This design was run with modified .lib files in place of the original ASAP7 PDK's. Gate delays, capacitances and power were changed (see the excerpt below), so these are not the results of the original ASAP7. The PDK's .lef, .gds and wire RC files are unchanged.

$ cat config.mk
export PLATFORM = asap7
export DESIGN_NAME = uart_tx_fifo
export DESIGN_NICKNAME = d
export VERILOG_FILES = /design/src/rtl/uart_pkg.sv /design/src/rtl/sync_fifo_byte.sv /design/src/rtl/uart_tx_fifo.sv
export SDC_FILE = /design/constraint.sdc
export NUM_CORES = 1
export LEC_CHECK = 0
export BC_NLDM_LIB_FILES = /design/modified/asap7sc7p5t_AO_RVT_FF_nldm_211120.lib /design/modified/asap7sc7p5t_INVBUF_RVT_FF_nldm_220122.lib /design/modified/asap7sc7p5t_OA_RVT_FF_nldm_211120.lib /design/modified/asap7sc7p5t_SIMPLE_RVT_FF_nldm_211120.lib /design/modified/asap7sc7p5t_SEQ_RVT_FF_nldm_220123.lib
export BUFFER_PORTS_ARGS = -buffer_cell BUFx4_ASAP7_75t_R
export CAP_MARGIN = 10
export CORE_MARGIN = 1.2
export CORE_UTILIZATION = 58
export CORNER = BC
export DETAILED_ROUTE_END_ITERATION = 6
export HOLD_SLACK_MARGIN = 3.0
export PLACE_DENSITY = 0.77
export SYNTH_ARGS = -nofsm -noshare
export SYNTH_HDL_FRONTEND = slang
export SYNTH_HIERARCHICAL = 1
export SYNTH_MINIMUM_KEEP_SIZE = 0
export SYNTH_SLANG_ARGS = --single-unit
$ cat constraint.sdc
# times in ps, capacitances in fF
create_clock -name clk -period 1318 [get_ports clk]
set_input_delay 197.7 -clock clk [delete_from_list [all_inputs] [get_ports clk]]
set_output_delay 197.7 -clock clk [all_outputs]
set_load 1 [all_outputs]
$ cat src/rtl/uart_pkg.sv
// Shared types and constants for the UART transmit back end
// (state encoding, line levels, bit-timing helper).
package uart_pkg;

  typedef enum logic [2:0] {
    IDLE,
    START,
    DATA,
    PARITY,
    STOP
  } tx_state_e;

  localparam logic LINE_IDLE  = 1'b1;
  localparam logic LINE_START = 1'b0;
  localparam logic LINE_STOP  = 1'b1;

  // Integer division truncates, so the bit period rounds down.
  function automatic int clks_per_bit(input int clk_hz, input int baud);
    return clk_hz / baud;
  endfunction

endpackage

$ cat src/rtl/sync_fifo_byte.sv
// Single-clock byte FIFO with first-word fall-through read data.
// A push while full and a pop while empty are both ignored.
module sync_fifo_byte
  import uart_pkg::*;
#(
  parameter int DEPTH = 16
) (
  input  logic                       clk,
  input  logic                       rst,
  input  logic                       push,
  input  logic                       pop,
  input  logic [7:0]                 din,
  output logic [7:0]                 dout,
  output logic [$clog2(DEPTH+1)-1:0] cnt,
  output logic                       full,
  output logic                       empty
);

  localparam int PTR_W = $clog2(DEPTH);
  localparam int CNT_W = $clog2(DEPTH + 1);

  logic [7:0]       mem_q [DEPTH];
  logic [PTR_W-1:0] wr_ptr_q, wr_ptr_d;
  logic [PTR_W-1:0] rd_ptr_q, rd_ptr_d;
  logic [CNT_W-1:0] cnt_q, cnt_d;
  logic             push_ok;
  logic             pop_ok;

  // Full is judged on the registered count, so a same-cycle pop never frees room.
  assign full  = (cnt_q == CNT_W'(DEPTH));
  assign empty = (cnt_q == '0);
  assign cnt   = cnt_q;
  assign dout  = mem_q[rd_ptr_q];

  always_comb begin
    push_ok  = push && !full;
    pop_ok   = pop && !empty;
    wr_ptr_d = wr_ptr_q;
    rd_ptr_d = rd_ptr_q;
    cnt_d    = cnt_q;
    if (push_ok) begin
      wr_ptr_d = wr_ptr_q + PTR_W'(1);
    end
    if (pop_ok) begin
      rd_ptr_d = rd_ptr_q + PTR_W'(1);
    end
    case ({push_ok, pop_ok})
      2'b10:   cnt_d = cnt_q + CNT_W'(1);
      2'b01:   cnt_d = cnt_q - CNT_W'(1);
      default: cnt_d = cnt_q;
    endcase
  end

  always_ff @(posedge clk or posedge rst) begin
    if (rst) begin
      wr_ptr_q <= '0;
      rd_ptr_q <= '0;
      cnt_q    <= '0;
    end else begin
      wr_ptr_q <= wr_ptr_d;
      rd_ptr_q <= rd_ptr_d;
      cnt_q    <= cnt_d;
    end
  end

  always_ff @(posedge clk) begin
    if (push_ok) begin
      mem_q[wr_ptr_q] <= din;
    end
  end

endmodule

$ cat src/rtl/uart_tx_fifo.sv
// UART transmit back end: byte FIFO feeding an 8N1 serializer on txd.
// Define UART_TX_PARITY_EN to insert an even-parity bit (8E1 frames).
module uart_tx_fifo
  import uart_pkg::*;
#(
  parameter int CLK_HZ     = 12000000,
  parameter int BAUD       = 115200,
  parameter int FIFO_DEPTH = 16
) (
  input  logic                            clk,
  input  logic                            rst,
  input  logic                            tx_data_rdy,
  input  logic [7:0]                      tx_data,
  output logic                            txd,
  output logic                            tx_busy,
  output logic                            fifo_full,
  output logic [$clog2(FIFO_DEPTH+1)-1:0] fifo_cnt,
  output logic                            overflow
);

  localparam int CPB    = clks_per_bit(CLK_HZ, BAUD);
  localparam int BAUD_W = (CPB > 1) ? $clog2(CPB) : 1;
  localparam logic [BAUD_W-1:0] CPB_LAST = BAUD_W'(CPB - 1);

  tx_state_e         state_q, state_d;
  logic [BAUD_W-1:0] baud_q, baud_d;
  logic [2:0]        idx_q, idx_d;
  logic [7:0]        shift_q, shift_d;
  logic              txd_q, txd_d;
  logic              overflow_q, overflow_d;
  logic              fifo_pop;
  logic              fifo_empty;
  logic [7:0]        fifo_dout;
  logic              bit_done;

  sync_fifo_byte #(
    .DEPTH(FIFO_DEPTH)
  ) u_fifo (
    .clk  (clk),
    .rst  (rst),
    .push (tx_data_rdy),
    .pop  (fifo_pop),
    .din  (tx_data),
    .dout (fifo_dout),
    .cnt  (fifo_cnt),
    .full (fifo_full),
    .empty(fifo_empty)
  );

  assign bit_done = (baud_q == CPB_LAST);

  // Next frame is loaded in the last STOP cycle so frames run back to back.
  always_comb begin
    state_d  = state_q;
    baud_d   = baud_q;
    idx_d    = idx_q;
    shift_d  = shift_q;
    fifo_pop = 1'b0;
    if (state_q != IDLE) begin
      baud_d = bit_done ? '0 : baud_q + BAUD_W'(1);
    end
    case (state_q)
      IDLE: begin
        if (!fifo_empty) begin
          fifo_pop = 1'b1;
          shift_d  = fifo_dout;
          baud_d   = '0;
          state_d  = START;
        end
      end
      START: begin
        if (bit_done) begin
          idx_d   = '0;
          state_d = DATA;
        end
      end
      DATA: begin
        if (bit_done) begin
          if (idx_q == 3'd7) begin
`ifdef UART_TX_PARITY_EN
            state_d = PARITY;
`else
            state_d = STOP;
`endif
          end else begin
            idx_d = idx_q + 3'd1;
          end
        end
      end
      PARITY: begin
        if (bit_done) begin
          state_d = STOP;
        end
      end
      STOP: begin
        if (bit_done) begin
          if (!fifo_empty) begin
            fifo_pop = 1'b1;
            shift_d  = fifo_dout;
            state_d  = START;
          end else begin
            state_d = IDLE;
          end
        end
      end
      default: state_d = IDLE;
    endcase
  end

  always_comb begin
    case (state_q)
      START:   txd_d = LINE_START;
      DATA:    txd_d = shift_q[idx_q];
      PARITY:  txd_d = ^shift_q;
      STOP:    txd_d = LINE_STOP;
      default: txd_d = LINE_IDLE;
    endcase
  end

  always_comb begin
    overflow_d = overflow_q | (tx_data_rdy & fifo_full);
  end

  always_ff @(posedge clk or posedge rst) begin
    if (rst) begin
      state_q    <= IDLE;
      baud_q     <= '0;
      idx_q      <= '0;
      shift_q    <= '0;
      txd_q      <= LINE_IDLE;
      overflow_q <= 1'b0;
    end else begin
      state_q    <= state_d;
      baud_q     <= baud_d;
      idx_q      <= idx_d;
      shift_q    <= shift_d;
      txd_q      <= txd_d;
      overflow_q <= overflow_d;
    end
  end

  assign txd      = txd_q;
  assign overflow = overflow_q;
  assign tx_busy  = (state_q != IDLE) || (fifo_cnt != '0);

endmodule
$ cat asap7_excerpts/config.mk
# Excerpt of asap7/config.mk
# A value set with ?= is a default, which the design's own settings replace.
export DONT_USE_CELLS          = *x1p*_ASAP7* *xp*_ASAP7*
export DONT_USE_CELLS          += SDF* ICG*
export IO_PLACER_H             ?= M4
export IO_PLACER_V             ?= M5
export PLACE_DENSITY ?= 0.60
export MIN_ROUTING_LAYER       ?= M2
export MIN_CLK_ROUTING_LAYER   ?= M4
export MAX_ROUTING_LAYER       ?= M7
$ cat asap7_excerpts/tech.lef
# Excerpt of asap7/lef/asap7_tech_1x_201209.lef
LAYER M2
  TYPE ROUTING ;
  DIRECTION HORIZONTAL ;
  WIDTH 0.018 ;
  PITCH 0.045 0.036 ;
END M2
LAYER M3
  TYPE ROUTING ;
  DIRECTION VERTICAL ;
  PITCH 0.036 ;
  WIDTH 0.018 ;
END M3
LAYER M4
  TYPE ROUTING ;
  DIRECTION HORIZONTAL ;
  PITCH 0.048 ;
  WIDTH 0.024 ;
END M4
LAYER M5
  TYPE ROUTING ;
  DIRECTION VERTICAL ;
  PITCH 0.048 ;
  WIDTH 0.024 ;
END M5
LAYER M6
  TYPE ROUTING ;
  DIRECTION HORIZONTAL ;
  PITCH 0.064 ;
  WIDTH 0.032 ;
END M6
LAYER M7
  TYPE ROUTING ;
  DIRECTION VERTICAL ;
  PITCH 0.064 ;
  WIDTH 0.032 ;
  TYPE ROUTING ;
  DIRECTION VERTICAL ;
END M7
# Excerpt of asap7/lef/asap7sc7p5t_28_R_1x_220121a.lef
SITE asap7sc7p5t
  CLASS CORE ;
  SIZE 0.054 BY 0.270 ;
END asap7sc7p5t
$ cat asap7_excerpts/setRC.tcl
# Excerpt of asap7/setRC.tcl
# Resistance in kohm and capacitance in fF, per um of wire. Final timing uses extracted values instead.
set_layer_rc -layer M2 -resistance 4.62311E-02 -capacitance 1.84542E-01
set_layer_rc -layer M3 -resistance 3.63251E-02 -capacitance 1.53955E-01
set_layer_rc -layer M4 -resistance 2.03083E-02 -capacitance 1.89434E-01
set_layer_rc -layer M5 -resistance 1.93005E-02 -capacitance 1.71593E-01
set_layer_rc -layer M6 -resistance 1.18619E-02 -capacitance 1.76146E-01
set_layer_rc -layer M7 -resistance 1.25311E-02 -capacitance 1.47030E-01
set_wire_rc -signal -resistance 3.23151E-02 -capacitance 1.73323E-01
set_wire_rc -clock -resistance 5.13971E-02 -capacitance 1.44549E-01
$ cat asap7_excerpts/modified/cells.lib
/* Modified .lib (not the original ASAP7 values) */
/* An excerpt, not the whole library; the values are the modified ones that the flow read. Cells:
   for some kinds of gate, the type with the most total area after synthesis of run 1. It also
   covers part of the worst setup path after synthesis of run 1. Delay tables are given for some
   arcs of that path, cut to the rows and columns near its slews and loads. Where several tables fit
   an arc's edges, the slowest sets its delay; tables that set no delay on this path are left out.
   Further tables are examples, with their first few index points only. All files have the units and
   conditions of the first. Everything else is left out. */
/* /design/modified/asap7sc7p5t_AO_RVT_FF_nldm_211120.lib (modified) */
library (asap7sc7p5t_AO_RVT_FF_nldm_211120) {
  delay_model : table_lookup;
  capacitive_load_unit (1,ff);
  leakage_power_unit : "1pW";
  time_unit : "1ps";
  voltage_unit : "1V";
  input_threshold_pct_fall : 50;
  input_threshold_pct_rise : 50;
  nom_voltage : 0.77;
  output_threshold_pct_fall : 50;
  output_threshold_pct_rise : 50;
  slew_lower_threshold_pct_fall : 10;
  slew_lower_threshold_pct_rise : 10;
  slew_upper_threshold_pct_fall : 90;
  slew_upper_threshold_pct_rise : 90;
  lu_table_template (delay_template_7x7_x1) {
    variable_1 : input_net_transition;
    variable_2 : total_output_net_capacitance;
  }
  power_lut_template (power_template_7x7_x1) {
    variable_1 : input_transition_time;
    variable_2 : total_output_net_capacitance;
  }
  cell (AO21x1_ASAP7_75t_R) {
    area : 0.08748;
    leakage_power () {
      value : 94.3174;
    }
    pin (Y) {
      direction : output;
      function : "(A1 * A2) + (B)";
      internal_power () {
        related_pin : "B";
        when : "(!A1 * !A2)";
        rise_power (power_template_7x7_x1) {
          index_1 ("5, 10, 20");
          index_2 ("0.72, 1.44, 2.88");
          values ( \
            "0.125809, 0.131727, 0.13686", \
            "0.119768, 0.124638, 0.129951", \
            "0.116231, 0.120646, 0.126256" \
          );
        }
      }
    }
    pin (A1) {
      direction : input;
      capacitance : 0.80601;
    }
    pin (A2) {
      direction : input;
      capacitance : 0.824425;
    }
    pin (B) {
      direction : input;
      capacitance : 0.824802;
    }
  }
  cell (AO31x2_ASAP7_75t_R) {
    area : 0.23328;
    pin (Y) {
      direction : output;
      function : "(A1 * A2 * A3) + (B)";
      timing () {
        related_pin : "B";
        timing_sense : positive_unate;
        timing_type : combinational;
        when : "(A1 * A2 * !A3)";
        cell_fall (delay_template_7x7_x1) {
          index_1 ("10, 20, 40");
          index_2 ("1.44, 2.88");
          values ( \
            "23.8457, 27.2937", \
            "28.3023, 31.5966", \
            "34.5497, 37.9804" \
          );
        }
      }
    }
    pin (A1) {
      direction : input;
      capacitance : 1.60759;
    }
    pin (A2) {
      direction : input;
      capacitance : 1.50497;
    }
    pin (A3) {
      direction : input;
      capacitance : 1.49188;
    }
    pin (B) {
      direction : input;
      capacitance : 1.29476;
    }
  }
}
/* /design/modified/asap7sc7p5t_INVBUF_RVT_FF_nldm_220122.lib (modified) */
library (asap7sc7p5t_INVBUF_RVT_FF_nldm_211120) {
  lu_table_template (delay_template_7x7_x1) {
    variable_1 : input_net_transition;
    variable_2 : total_output_net_capacitance;
  }
  cell (BUFx2_ASAP7_75t_R) {
    area : 0.0729;
    leakage_power () {
      value : 125.249;
    }
    pin (Y) {
      direction : output;
      function : "A";
    }
    pin (A) {
      direction : input;
      capacitance : 0.68668;
    }
  }
  cell (BUFx5_ASAP7_75t_R) {
    area : 0.11664;
    pin (Y) {
      direction : output;
      function : "A";
      timing () {
        related_pin : "A";
        timing_sense : positive_unate;
        timing_type : combinational;
        cell_rise (delay_template_7x7_x1) {
          index_1 ("10, 20");
          index_2 ("5.76, 11.52");
          values ( \
            "29.8388, 35.5906", \
            "34.6804, 40.4248" \
          );
        }
      }
    }
    pin (A) {
      direction : input;
      capacitance : 0.825384;
    }
  }
  cell (INVx1_ASAP7_75t_R) {
    area : 0.04374;
    leakage_power () {
      value : 40.7702;
    }
    pin (Y) {
      direction : output;
      function : "!A";
      timing () {
        related_pin : "A";
        timing_sense : negative_unate;
        timing_type : combinational;
        cell_rise (delay_template_7x7_x1) {
          index_1 ("10, 20");
          index_2 ("1.44, 2.88, 5.76, 11.52");
          values ( \
            "8.33379, 11.9588, 19.1784, 33.506", \
            "10.9769, 15.2706, 22.494, 36.7761" \
          );
        }
      }
    }
    pin (A) {
      direction : input;
      capacitance : 0.717902;
    }
  }
}
/* /design/modified/asap7sc7p5t_OA_RVT_FF_nldm_211120.lib (modified) */
library (asap7sc7p5t_OA_RVT_FF_nldm_211120) {
  lu_table_template (delay_template_7x7_x1) {
    variable_1 : input_net_transition;
    variable_2 : total_output_net_capacitance;
  }
  cell (OA211x2_ASAP7_75t_R) {
    area : 0.11664;
    leakage_power () {
      value : 135.14;
    }
    pin (Y) {
      direction : output;
      function : "(A1 * B * C) + (A2 * B * C)";
    }
    pin (A1) {
      direction : input;
      capacitance : 0.568224;
    }
    pin (A2) {
      direction : input;
      capacitance : 0.59894;
    }
    pin (B) {
      direction : input;
      capacitance : 0.458868;
    }
    pin (C) {
      direction : input;
      capacitance : 0.469624;
    }
  }
  cell (OA21x2_ASAP7_75t_R) {
    area : 0.10206;
    pin (Y) {
      direction : output;
      function : "(A1 * B) + (A2 * B)";
      timing () {
        related_pin : "B";
        timing_sense : positive_unate;
        timing_type : combinational;
        when : "(A1 * A2)";
        cell_fall (delay_template_7x7_x1) {
          index_1 ("40, 80");
          index_2 ("1.44, 2.88");
          values ( \
            "32.1973, 35.4333", \
            "41.5932, 45.0845" \
          );
        }
      }
    }
    pin (A1) {
      direction : input;
      capacitance : 0.649275;
    }
    pin (A2) {
      direction : input;
      capacitance : 0.680915;
    }
    pin (B) {
      direction : input;
      capacitance : 0.668137;
    }
  }
}
/* /design/modified/asap7sc7p5t_SIMPLE_RVT_FF_nldm_211120.lib (modified) */
library (asap7sc7p5t_SIMPLE_RVT_FF_nldm_250407) {
  lu_table_template (delay_template_7x7) {
    variable_1 : input_net_transition;
    variable_2 : total_output_net_capacitance;
  }
  power_lut_template (power_template_7x7) {
    variable_1 : input_transition_time;
    variable_2 : total_output_net_capacitance;
  }
  cell (AND3x1_ASAP7_75t_R) {
    area : 0.08748;
    cell_leakage_power : 92.8545;
    leakage_power () {
      value : 92.8545;
    }
    pin (Y) {
      direction : output;
      function : "(A * B * C)";
      internal_power () {
        related_pin : "C";
        rise_power (power_template_7x7) {
          index_1 ("5, 10, 20");
          index_2 ("0.72, 1.44, 2.88");
          values ( \
            "0.37661, 0.386837, 0.399179", \
            "0.365505, 0.375622, 0.388002", \
            "0.355202, 0.36182, 0.372848" \
          );
        }
      }
    }
    pin (A) {
      direction : input;
      capacitance : 0.862385;
    }
    pin (B) {
      direction : input;
      capacitance : 0.80843;
    }
    pin (C) {
      direction : input;
      capacitance : 0.85195;
    }
  }
  cell (AND4x1_ASAP7_75t_R) {
    area : 0.10206;
    pin (Y) {
      direction : output;
      function : "(A * B * C * D)";
      timing () {
        related_pin : "A";
        timing_sense : positive_unate;
        timing_type : combinational;
        cell_rise (delay_template_7x7) {
          index_1 ("40, 80");
          index_2 ("0.72, 1.44");
          values ( \
            "43.5702, 48.3674", \
            "52.6742, 57.3962" \
          );
        }
      }
    }
    pin (A) {
      direction : input;
      capacitance : 0.868019;
    }
    pin (B) {
      direction : input;
      capacitance : 0.810294;
    }
    pin (C) {
      direction : input;
      capacitance : 0.807987;
    }
    pin (D) {
      direction : input;
      capacitance : 0.831674;
    }
  }
  cell (FAx1_ASAP7_75t_R) {
    area : 0.20412;
    cell_leakage_power : 194.876;
    leakage_power () {
      value : 194.876;
    }
    pin (CON) {
      direction : output;
      function : "(!A * !B) + (!A * !CI) + (!B * !CI)";
      timing () {
        related_pin : "CI";
        timing_sense : negative_unate;
        timing_type : combinational;
        when : "(!A * B)";
        cell_rise (delay_template_7x7) {
          index_1 ("20, 40");
          index_2 ("1.44, 2.88, 5.76");
          values ( \
            "33.4637, 45.143, 68.1503", \
            "42.4844, 54.8583, 77.8764" \
          );
        }
      }
    }
    pin (SN) {
      direction : output;
      function : "(A * B * !CI) + (A * !B * CI) + (!A * B * CI) + (!A * !B * !CI)";
    }
    pin (A) {
      direction : input;
      capacitance : 2.12501;
    }
    pin (B) {
      direction : input;
      capacitance : 2.33166;
    }
    pin (CI) {
      direction : input;
      capacitance : 1.71734;
    }
  }
  cell (NAND2x1_ASAP7_75t_R) {
    area : 0.08748;
    cell_leakage_power : 164.301;
    leakage_power () {
      value : 164.301;
    }
    pin (Y) {
      direction : output;
      function : "(!A) + (!B)";
      timing () {
        related_pin : "B";
        timing_sense : negative_unate;
        timing_type : combinational;
        cell_fall (delay_template_7x7) {
          index_1 ("20, 40, 80, 160");
          index_2 ("0.72, 1.44, 2.88");
          values ( \
            "6.77382, 8.9628, 12.4414", \
            "8.11247, 11.0501, 15.6515", \
            "9.44316, 13.2383, 19.4099", \
            "10.1555, 15.2662, 23.4118" \
          );
        }
      }
    }
    pin (A) {
      direction : input;
      capacitance : 1.39188;
    }
    pin (B) {
      direction : input;
      capacitance : 1.39391;
    }
  }
  cell (NOR2x1_ASAP7_75t_R) {
    area : 0.08748;
    cell_leakage_power : 88.9934;
    leakage_power () {
      value : 88.9934;
    }
    pin (Y) {
      direction : output;
      function : "(!A * !B)";
      timing () {
        related_pin : "A";
        timing_sense : negative_unate;
        timing_type : combinational;
        cell_fall (delay_template_7x7) {
          index_1 ("10, 20, 40");
          index_2 ("0.72, 1.44, 2.88, 5.76");
          values ( \
            "9.66103, 11.7153, 15.6643, 23.3958", \
            "12.2761, 14.8802, 19.2476, 27.0265", \
            "15.8022, 19.2292, 24.9051, 34.1629" \
          );
        }
      }
    }
    pin (A) {
      direction : input;
      capacitance : 1.49253;
    }
    pin (B) {
      direction : input;
      capacitance : 1.51274;
    }
  }
  cell (OR3x1_ASAP7_75t_R) {
    area : 0.08748;
    cell_leakage_power : 167.455;
    leakage_power () {
      value : 167.455;
    }
    pin (Y) {
      direction : output;
      function : "(A) + (B) + (C)";
      timing () {
        related_pin : "A";
        timing_sense : positive_unate;
        timing_type : combinational;
        cell_rise (delay_template_7x7) {
          index_1 ("5, 10, 20");
          index_2 ("0.72, 1.44, 2.88");
          values ( \
            "11.8828, 14.3587, 18.9993", \
            "13.5567, 16.0357, 20.6853", \
            "15.8432, 18.3579, 23.0711" \
          );
        }
      }
    }
    pin (A) {
      direction : input;
      capacitance : 0.882488;
    }
    pin (B) {
      direction : input;
      capacitance : 0.827802;
    }
    pin (C) {
      direction : input;
      capacitance : 0.872462;
    }
  }
  cell (TIEHIx1_ASAP7_75t_R) {
    area : 0.04374;
    cell_leakage_power : 2.05833;
    leakage_power () {
      value : 2.05833;
    }
    pin (H) {
      direction : output;
      function : "1";
    }
  }
  cell (XNOR2x2_ASAP7_75t_R) {
    area : 0.16038;
    cell_leakage_power : 172.889;
    leakage_power () {
      value : 172.889;
    }
    pin (Y) {
      direction : output;
      function : "(A * B) + (!A * !B)";
      timing () {
        related_pin : "B";
        timing_sense : non_unate;
        timing_type : combinational;
        cell_rise (delay_template_7x7) {
          index_1 ("5, 10");
          index_2 ("1.44, 2.88, 5.76");
          values ( \
            "22.3084, 24.8089, 29.2771", \
            "23.9228, 26.4155, 30.8891" \
          );
        }
      }
    }
    pin (A) {
      direction : input;
      capacitance : 1.40691;
    }
    pin (B) {
      direction : input;
      capacitance : 1.31864;
    }
  }
}
/* /design/modified/asap7sc7p5t_SEQ_RVT_FF_nldm_220123.lib (modified) */
library (asap7sc7p5t_SEQ_RVT_FF_nldm_220123) {
  lu_table_template (delay_template_7x7) {
    variable_1 : input_net_transition;
    variable_2 : total_output_net_capacitance;
  }
  power_lut_template (passive_power_template_7x1) {
    variable_1 : input_transition_time;
  }
  cell (DFFASRHQNx1_ASAP7_75t_R) {
    area : 0.37908;
    pin (QN) {
      direction : output;
      function : "IQN";
      timing () {
        related_pin : "CLK";
        timing_sense : non_unate;
        timing_type : rising_edge;
        cell_rise (delay_template_7x7) {
          index_1 ("5, 10, 20");
          index_2 ("2.88, 5.76");
          values ( \
            "60.197, 72.7784", \
            "62.1834, 74.7622", \
            "65.7034, 78.2861" \
          );
        }
      }
    }
    pin (CLK) {
      direction : input;
      capacitance : 0.719507;
    }
    pin (D) {
      direction : input;
      capacitance : 0.891503;
    }
    pin (RESETN) {
      direction : input;
      capacitance : 1.14816;
    }
    pin (SETN) {
      direction : input;
      capacitance : 1.66518;
    }
    ff (IQN,IQNN) {
      clear : "!SETN";
      clocked_on : "CLK";
      next_state : "!D";
      preset : "!RESETN";
    }
  }
  cell (DFFHQNx1_ASAP7_75t_R) {
    area : 0.2916;
    leakage_power () {
      value : 305.917;
    }
    pin (QN) {
      direction : output;
      function : "IQN";
    }
    pin (CLK) {
      direction : input;
      capacitance : 0.746474;
      internal_power () {
        when : "(!D * !QN)";
        fall_power (passive_power_template_7x1) {
          index_1 ("5, 10");
          values ( \
            "0.817531, 0.810932" \
          );
        }
      }
    }
    pin (D) {
      direction : input;
      capacitance : 0.88853;
    }
    ff (IQN,IQNN) {
      clocked_on : "CLK";
      next_state : "!D";
    }
  }
}
# results with the modified .lib
Use of the excerpt's cells after synthesis of run 1
instances and area
  cell                           count  area (um2)
  DFFHQNx1                       128    37.325
  DFFASRHQNx1                    36     13.647
  AO21x1                         144    12.597
  AND3x1                         136    11.897
  NAND2x1                        98     8.573
  OA211x2                        68     7.932
  INVx1                          165    7.217
  BUFx2                          66     4.811
  XNOR2x2                        12     1.925
  OA21x2                         13     1.327
  OR3x1                          13     1.137
  AND4x1                         8      0.816
  NOR2x1                         8      0.700
  FAx1                           2      0.408
  AO31x2                         1      0.233
  BUFx5                          1      0.117
  TIEHIx1                        2      0.087
  types not in the excerpt (17)  91     11.139
  all cells                      992    121.889

Worst setup path after synthesis of run 1, arc by arc
No wires, ideal clock.

launch
  path kind = register to register
  clock arrival at the launching flip-flop = 0.0 ps

arcs
  cell         arc        edge in and out  slew at the input (ps)  load capacitance (fF)  cell delay (ps)
  DFFASRHQNx1  CLK -> QN  rise -> rise     0.0                     4.04                   63.3
  AND4x1       A -> Y     rise -> rise     44.2                    0.83                   45.2
  BUFx5        A -> Y     rise -> rise     19.1                    10.14                  38.6
  NAND2x1      B -> Y     rise -> fall     26.8                    2.06                   11.3
  INVx1        A -> Y     fall -> rise     14.9                    5.37                   19.8
  NOR2x1       A -> Y     rise -> fall     32.5                    1.45                   17.6
  OAI21x1      B -> Y     fall -> rise     19.5                    10.66                  34.0
  INVx1        A -> Y     rise -> fall     100.1                   5.78                   36.3
  OA21x2       B -> Y     fall -> fall     46.5                    1.43                   33.7
  AND2x2       B -> Y     fall -> fall     12.8                    4.05                   33.2
  FAx1         CI -> CON  fall -> rise     22.2                    1.57                   35.5
  INVx1        A -> Y     rise -> fall     54.7                    2.53                   18.2
  FAx1         CI -> CON  fall -> rise     22.9                    3.97                   55.3
  NAND2x1      B -> Y     rise -> fall     94.3                    0.98                   11.0
  OA221x2      B1 -> Y    fall -> fall     18.4                    1.29                   37.3
  AO31x2       B -> Y     fall -> fall     15.8                    1.19                   25.9
  XNOR2x2      B -> Y     fall -> rise     9.6                     0.89                   22.8

end of the path
  arrival = 539.2 ps
  data required time = 1298.7 ps
  slack = 759.6 ps

# results with the modified .lib
==> out/metrics.cfg, run 1 <==
[status]
status=finished, final reports clean

[sta]
slew_headroom=0.195
tns_ps=0
fmax_mhz=1530
fin_skew_ps=10.0
slew_violations=0
fin_crit_ps=653
setup_viol=0
fin_crit_sh=0.496
holdWs_ps=57.4
tightest_slew_ps=258
rsz0062_at_grt=false
finalHoldViolations=0

[layout]
fin_nets=1007
final_common_cell=INVx1
final_cells=1113
layout-drive-gt1-share=0.206
area.growth.synth_to_final_pct=7.37
antenna_cells=0
final_cell_mix=INVx1, AO21x1, AND3x1, DFFHQNx1, NAND2x1

[detailed_routing]
wl_mm=2.43
viasPerCell=7.62
dr.first_iter.drc_count=274
ant_nets=0
drt_pass1_iterations=4
drc_errors=0
num_vias=8479
avgRoutedWirePerCell_um=2.18

[worst_setup_path]
crit_type=flop to flop
path_cells=AND4x1 -> NAND2x1 -> INVx1 -> NOR2x1 -> OAI21x1 -> INVx1 -> OA21x2 -> AND2x2 -> FAx1 -> INVx1 -> FAx1 -> OA221x2 -> AO31x2 -> XNOR2x2
cp_slowest_cell=DFFASRHQNx1
reg2reg_slack_ps=665
critPathArrivalTime_ps=748
cpMostUsedCell=INVx1
path_buf_inv=3
cpLargestDelayFamily=compound AO/OA/AOI/OAI gates
reg2regPathDepth=14
startpoint_type=flop
crit_cells=14
cp.required_ps=1412
cpPeakStageDelay_ps=74
critPathCaptureType=flop
cp_max_fo=17

[clock_network]
cts_setup_buffers=0
cts_inserted_buffers=17
cts_resized=0
htree_levels=4
cts-hold-fix-buffers=0
cts_buffer_depth=2
cts_tree=built
cts-root-buf=BUFx4
clock_latency_ps=116
clk_pin_slew_ps=29
cts_num_sinks=164

[yosys]
ys_seq_elements=164
ys_warn_count=33
synth.avg_cell_area_sq_um=0.123
yosys-top-cells-area=DFFHQNx1, DFFASRHQNx1, AO21x1
ys_seq_area_frac=0.418
post-synth-top-area-fraction=0.306
synthArstFlopShare=0.220
synth_top_area_cell=DFFHQNx1
syn_inst=992
syn_area_sq_um=122
synthFlopType=DFFHQNx1
synth_cell_types=34

[pwr]
p_leak_nw=126
power.density_mw_per_mm2=7290
vdd_drop_max_v=0.00221

[placement]
dp.cells=1081
hpwl_mm=1.53
io_buffer_count=19
place_congestion=0.624

[floorplan]
die_h_um=16.9
die_w_um=16.9
dieArea_sq_um=285
initial_core_util=0.591
core_sq_um=206
ios=20
rows=53

[global_routing]
grt_pass1_vias=7453
grt_usage=0.103
grt_remaining_overflow=0
grt_pass1_wl_mm=3.76
grt_max_degree=75

[min_path]
hp-class=flop to flop
min_path_cells=1

[flow_run]
cap_violations=0

[cell families after synthesis]
group / Yosys count / synth area share
and+or+nand+nor: 303 / 0.225
AOI/OAI and AO/OA: 265 / 0.225
buffers and inverters: 240 / 0.106
DFF: 164 / 0.418
xor gates and xnor gates: 16 / 0.0211
adders and majority gates: 2 / 0.00335
other: 2 / 0.000718
[Yosys cell counts, types with 4 or more instances]
cell type and number:
AND2x2 20, OA33x2 16, OR4x1 4, DFFHQNx1 128, DFFASRHQNx1 36, AND4x1 8
OA21x2 13, BUFx3 6, XOR2x2 4, OAI21x1 8, NAND2x1 98, AOI211x1 4
XNOR2x2 12, OR2x2 8, AOI21x1 7, OA211x2 68, INVx1 165, NOR2x1 8
OR3x1 13, NAND2x2 5, BUFx2 66, AO21x1 144, AND3x1 136
[power by group]
| part | switching [W] | internal, W |
|---|---|---|
| logic | 0.000171 | 0.000144 |
| registers | 0.0000525 | 0.000355 |
| clock network | 0.000123 | 0.000109 |
[flip-flops by register name, indices dropped and copies added (netlist names), 3 cells and up]
register         count
u_fifo/wr_ptr_q      4
state_q              3
shift_q              8
u_fifo/mem_q       128
baud_q               7
u_fifo/rd_ptr_q      4
u_fifo/cnt           5
idx_q                3
[per-stage QoR]
stage,setup WS (ps),power (W),area [sq um],utilization
floorplan,760,0.000698,123,-
global placement,689,0.000723,123,0.597
detailed placement,674,0.000726,123,0.597
CTS,665,0.000952,131,0.634
global route,643,0.000977,131,0.634
finish,665,0.000954,131,0.634
[path summary, 6_finish.rpt]
path	start	endpoint
worst max register to register	u_fifo/cnt[2]	u_fifo/cnt[3]
max in group asynchronous	rst	txd
worst min register to register	baud_q[6]	baud_q[6]
worst min-delay path	baud_q[6]	baud_q[6]
min in group asynchronous	rst	u_fifo/cnt[3]
worst max-delay path	u_fifo/cnt[2]	u_fifo/cnt[3]
[worst register-to-register path, stage by stage (launching register included)]
cell and delay [ps]:
DFFASRHQNx1 74, AND4x1 71, NAND2x1 29, INVx1 24, NOR2x1 17, OAI21x1 69, INVx1 54, OA21x2 38
AND2x2 38, FAx1 36, INVx1 21, FAx1 50, OA221x2 62, AO31x2 28, XNOR2x2 24
[metal layers]
metal	GRT usage	wire [um]
M3	0.199	1180
M2	0.248	922
M5	0.0261	53
M7	0.00140	3
M6	0.000882	2
M4	0.0276	267
[area by class of cell]
class / count / area (sq um)
repair buffers: 24 / 2.43
fillers: 1092 / 75.5
multi-input cells: 586 / 57.9
tie cells: 36 / 1.57
clock inverters: 14 / 4.02
flip-flops and latches: 164 / 51.0
well taps: 106 / 3.09
inverters: 165 / 7.22
clock buffers: 18 / 3.69
No activity file was read; power rests on OpenSTA's default activity.
==> run 2: changes to the inputs <==
==> constraint.sdc (replaced) <==
# times in ps, capacitances in fF
create_clock -name clk -period 630 [get_ports clk]
set_input_delay 94.5 -clock clk [delete_from_list [all_inputs] [get_ports clk]]
set_output_delay 94.5 -clock clk [all_outputs]
set_load 1 [all_outputs]
# results with the modified .lib
==> run 2 against run 1 <==
Largest cell class unchanged. Register-to-register slack got worse by 570 ps. Non-clock buffer count is 3 higher. Count of clock-buffer cells in the layout up 3.
==> out/metrics.cfg, run 2 (synthesis results as in run 1) <==
[sta]
rsz0062_at_grt=false
tns_ps=0
tightest_slew_ps=208
slew_headroom=0.351
fin_crit_sh=0.856
fmax_mhz=1850
slew_violations=0
finalHoldViolations=0
setup_viol=0
fin_skew_ps=8.78
fin_crit_ps=539
setup_ws_ps=90.6

[floorplan]
initial_core_util=0.591
core_sq_um=206
dieArea_sq_um=285
ios=20
die_w_um=16.9
die_h_um=16.9
rows=53

[detailed_routing]
dr.first_iter.drc_count=264
ant_nets=0
drt_pass1_iterations=4
drc_errors=0
wl_mm=2.38
wl_m2_um=949
viasPerCell=7.55
wl_m3_mm=1.14
wl_m4_um=249
avgRoutedWirePerCell_um=2.14
num_vias=8423

[clock_network]
cts_buffer_depth=2
cts-hold-fix-buffers=0
cts_inserted_buffers=17
clock_latency_ps=114
cts_setup_buffers=0
clk_pin_slew_ps=25
cts-root-buf=BUFx4
cts_resized=0
cts_num_sinks=164
htree_levels=4
cts_tree=built

[layout]
fin_nets=1010
antenna_cells=0
layout-drive-gt1-share=0.207
final_core_util=0.629
largest_register_ffs=128
regArea_sq_um=51.0
top_regs=u_fifo/mem_q x128, shift_q x8, baud_q x7
final_cell_mix=INVx1, AO21x1, AND3x1, DFFHQNx1, NAND2x1
multi_input_area_sq_um=57.9
top_register=u_fifo/mem_q
fill_cells=1105
final_cells=1116
final_common_cell=INVx1
area.growth.synth_to_final_pct=6.46

[placement]
detailedPlace.worstSlack_ps=98.2
dp.cells=1084
place_congestion=0.628
io_buffer_count=19
hpwl_mm=1.52

[worst_setup_path]
cpPeakStageDelay_ps=87
cp.required_ps=730
cp_max_fo=6
crit_type=flop to flop
startpoint_type=flop
reg2reg_slack_ps=91
path_cells=NOR3x2 -> AND5x2 -> OAI21x1 -> INVx1 -> OA21x2 -> AND2x2 -> FAx1 -> INVx1 -> FAx1 -> NAND2x1 -> OA221x2 -> AO31x2 -> XNOR2x2
cp_slowest_cell=DFFASRHQNx1
critPathCaptureType=flop
critPathArrivalTime_ps=639

[global_routing]
grt_remaining_overflow=0
grt_max_degree=75
grt_usage=0.101
grt_pass1_wl_mm=3.72
grt_pass1_vias=7419

[pwr]
vdd_drop_max_v=0.00364
p_leak_nw=126
power.density_mw_per_mm2=15100
power_w=0.00195

[flow_run]
cap_violations=0

[min_path]
hp-class=input pin to async pin

[status]
status=finished, final reports clean

-- run 2: final cells by class --
class / count / share of cell area
Sequential cell: 164 / 0.393
Clock buffer: 21 / 0.0331
Tap cell: 106 / 0.0238
Tie cell: 36 / 0.0121
Clock inverter: 11 / 0.0148
Timing Repair Buffer: 27 / 0.0217
Inverter: 165 / 0.0556
Multi-Input combinational cell: 586 / 0.446
-- run 2: final timing paths --
kind	startpoint	end	cells after the start
max	baud_q[0]	u_fifo/cnt[3]	13
min in group clk	tx_data_rdy	overflow	2
min reg2reg	baud_q[6]	baud_q[6]	1
max reg2reg	baud_q[0]	u_fifo/cnt[3]	13
min	rst	u_fifo/cnt[3]	2
max in group asynchronous	rst	txd	2
-- run 2: per-layer routing --
layer,vias to the layer above,track usage,share of wire
M1,3285,-,-
M2,4549,0.252,0.40
M3,536,0.192,0.48
M4,49,0.0292,0.10
M5,2,0.0237,0.018
M6,2,0,0
M7,-,0,0.0013
-- run 2: worst max-delay path, delay by kind of cell, from the launching register on --
| kind | cells | cell delay (ps) |
|---|---|---|
| XOR/XNOR | 1 | 23 |
| buffers and inverters | 2 | 48 |
| flip-flops | 1 | 87 |
| adder cells (fa/ha/maj) | 2 | 100 |
| AO/OA/AOI/OAI | 4 | 120 |
| AND/OR/NAND/NOR | 4 | 143 |
-- run 2: power breakdown --
group / total [W] / switching [W] / internal, W
clock network: 0.000444 / 0.000212 / 0.000232
registers: 0.000852 / 0.000110 / 0.000742
logic: 0.000658 / 0.000356 / 0.000302
total: 0.00195 / 0.000678 / 0.00128
-- run 2: stage by stage --
stage	hold WS, ps	instance area [sq um]
after floorplan	55.0	123
after detailed placement	59.3	124
final	11.1	130
after global routing	8.94	130
after CTS	10.5	130
after global placement	57.2	124
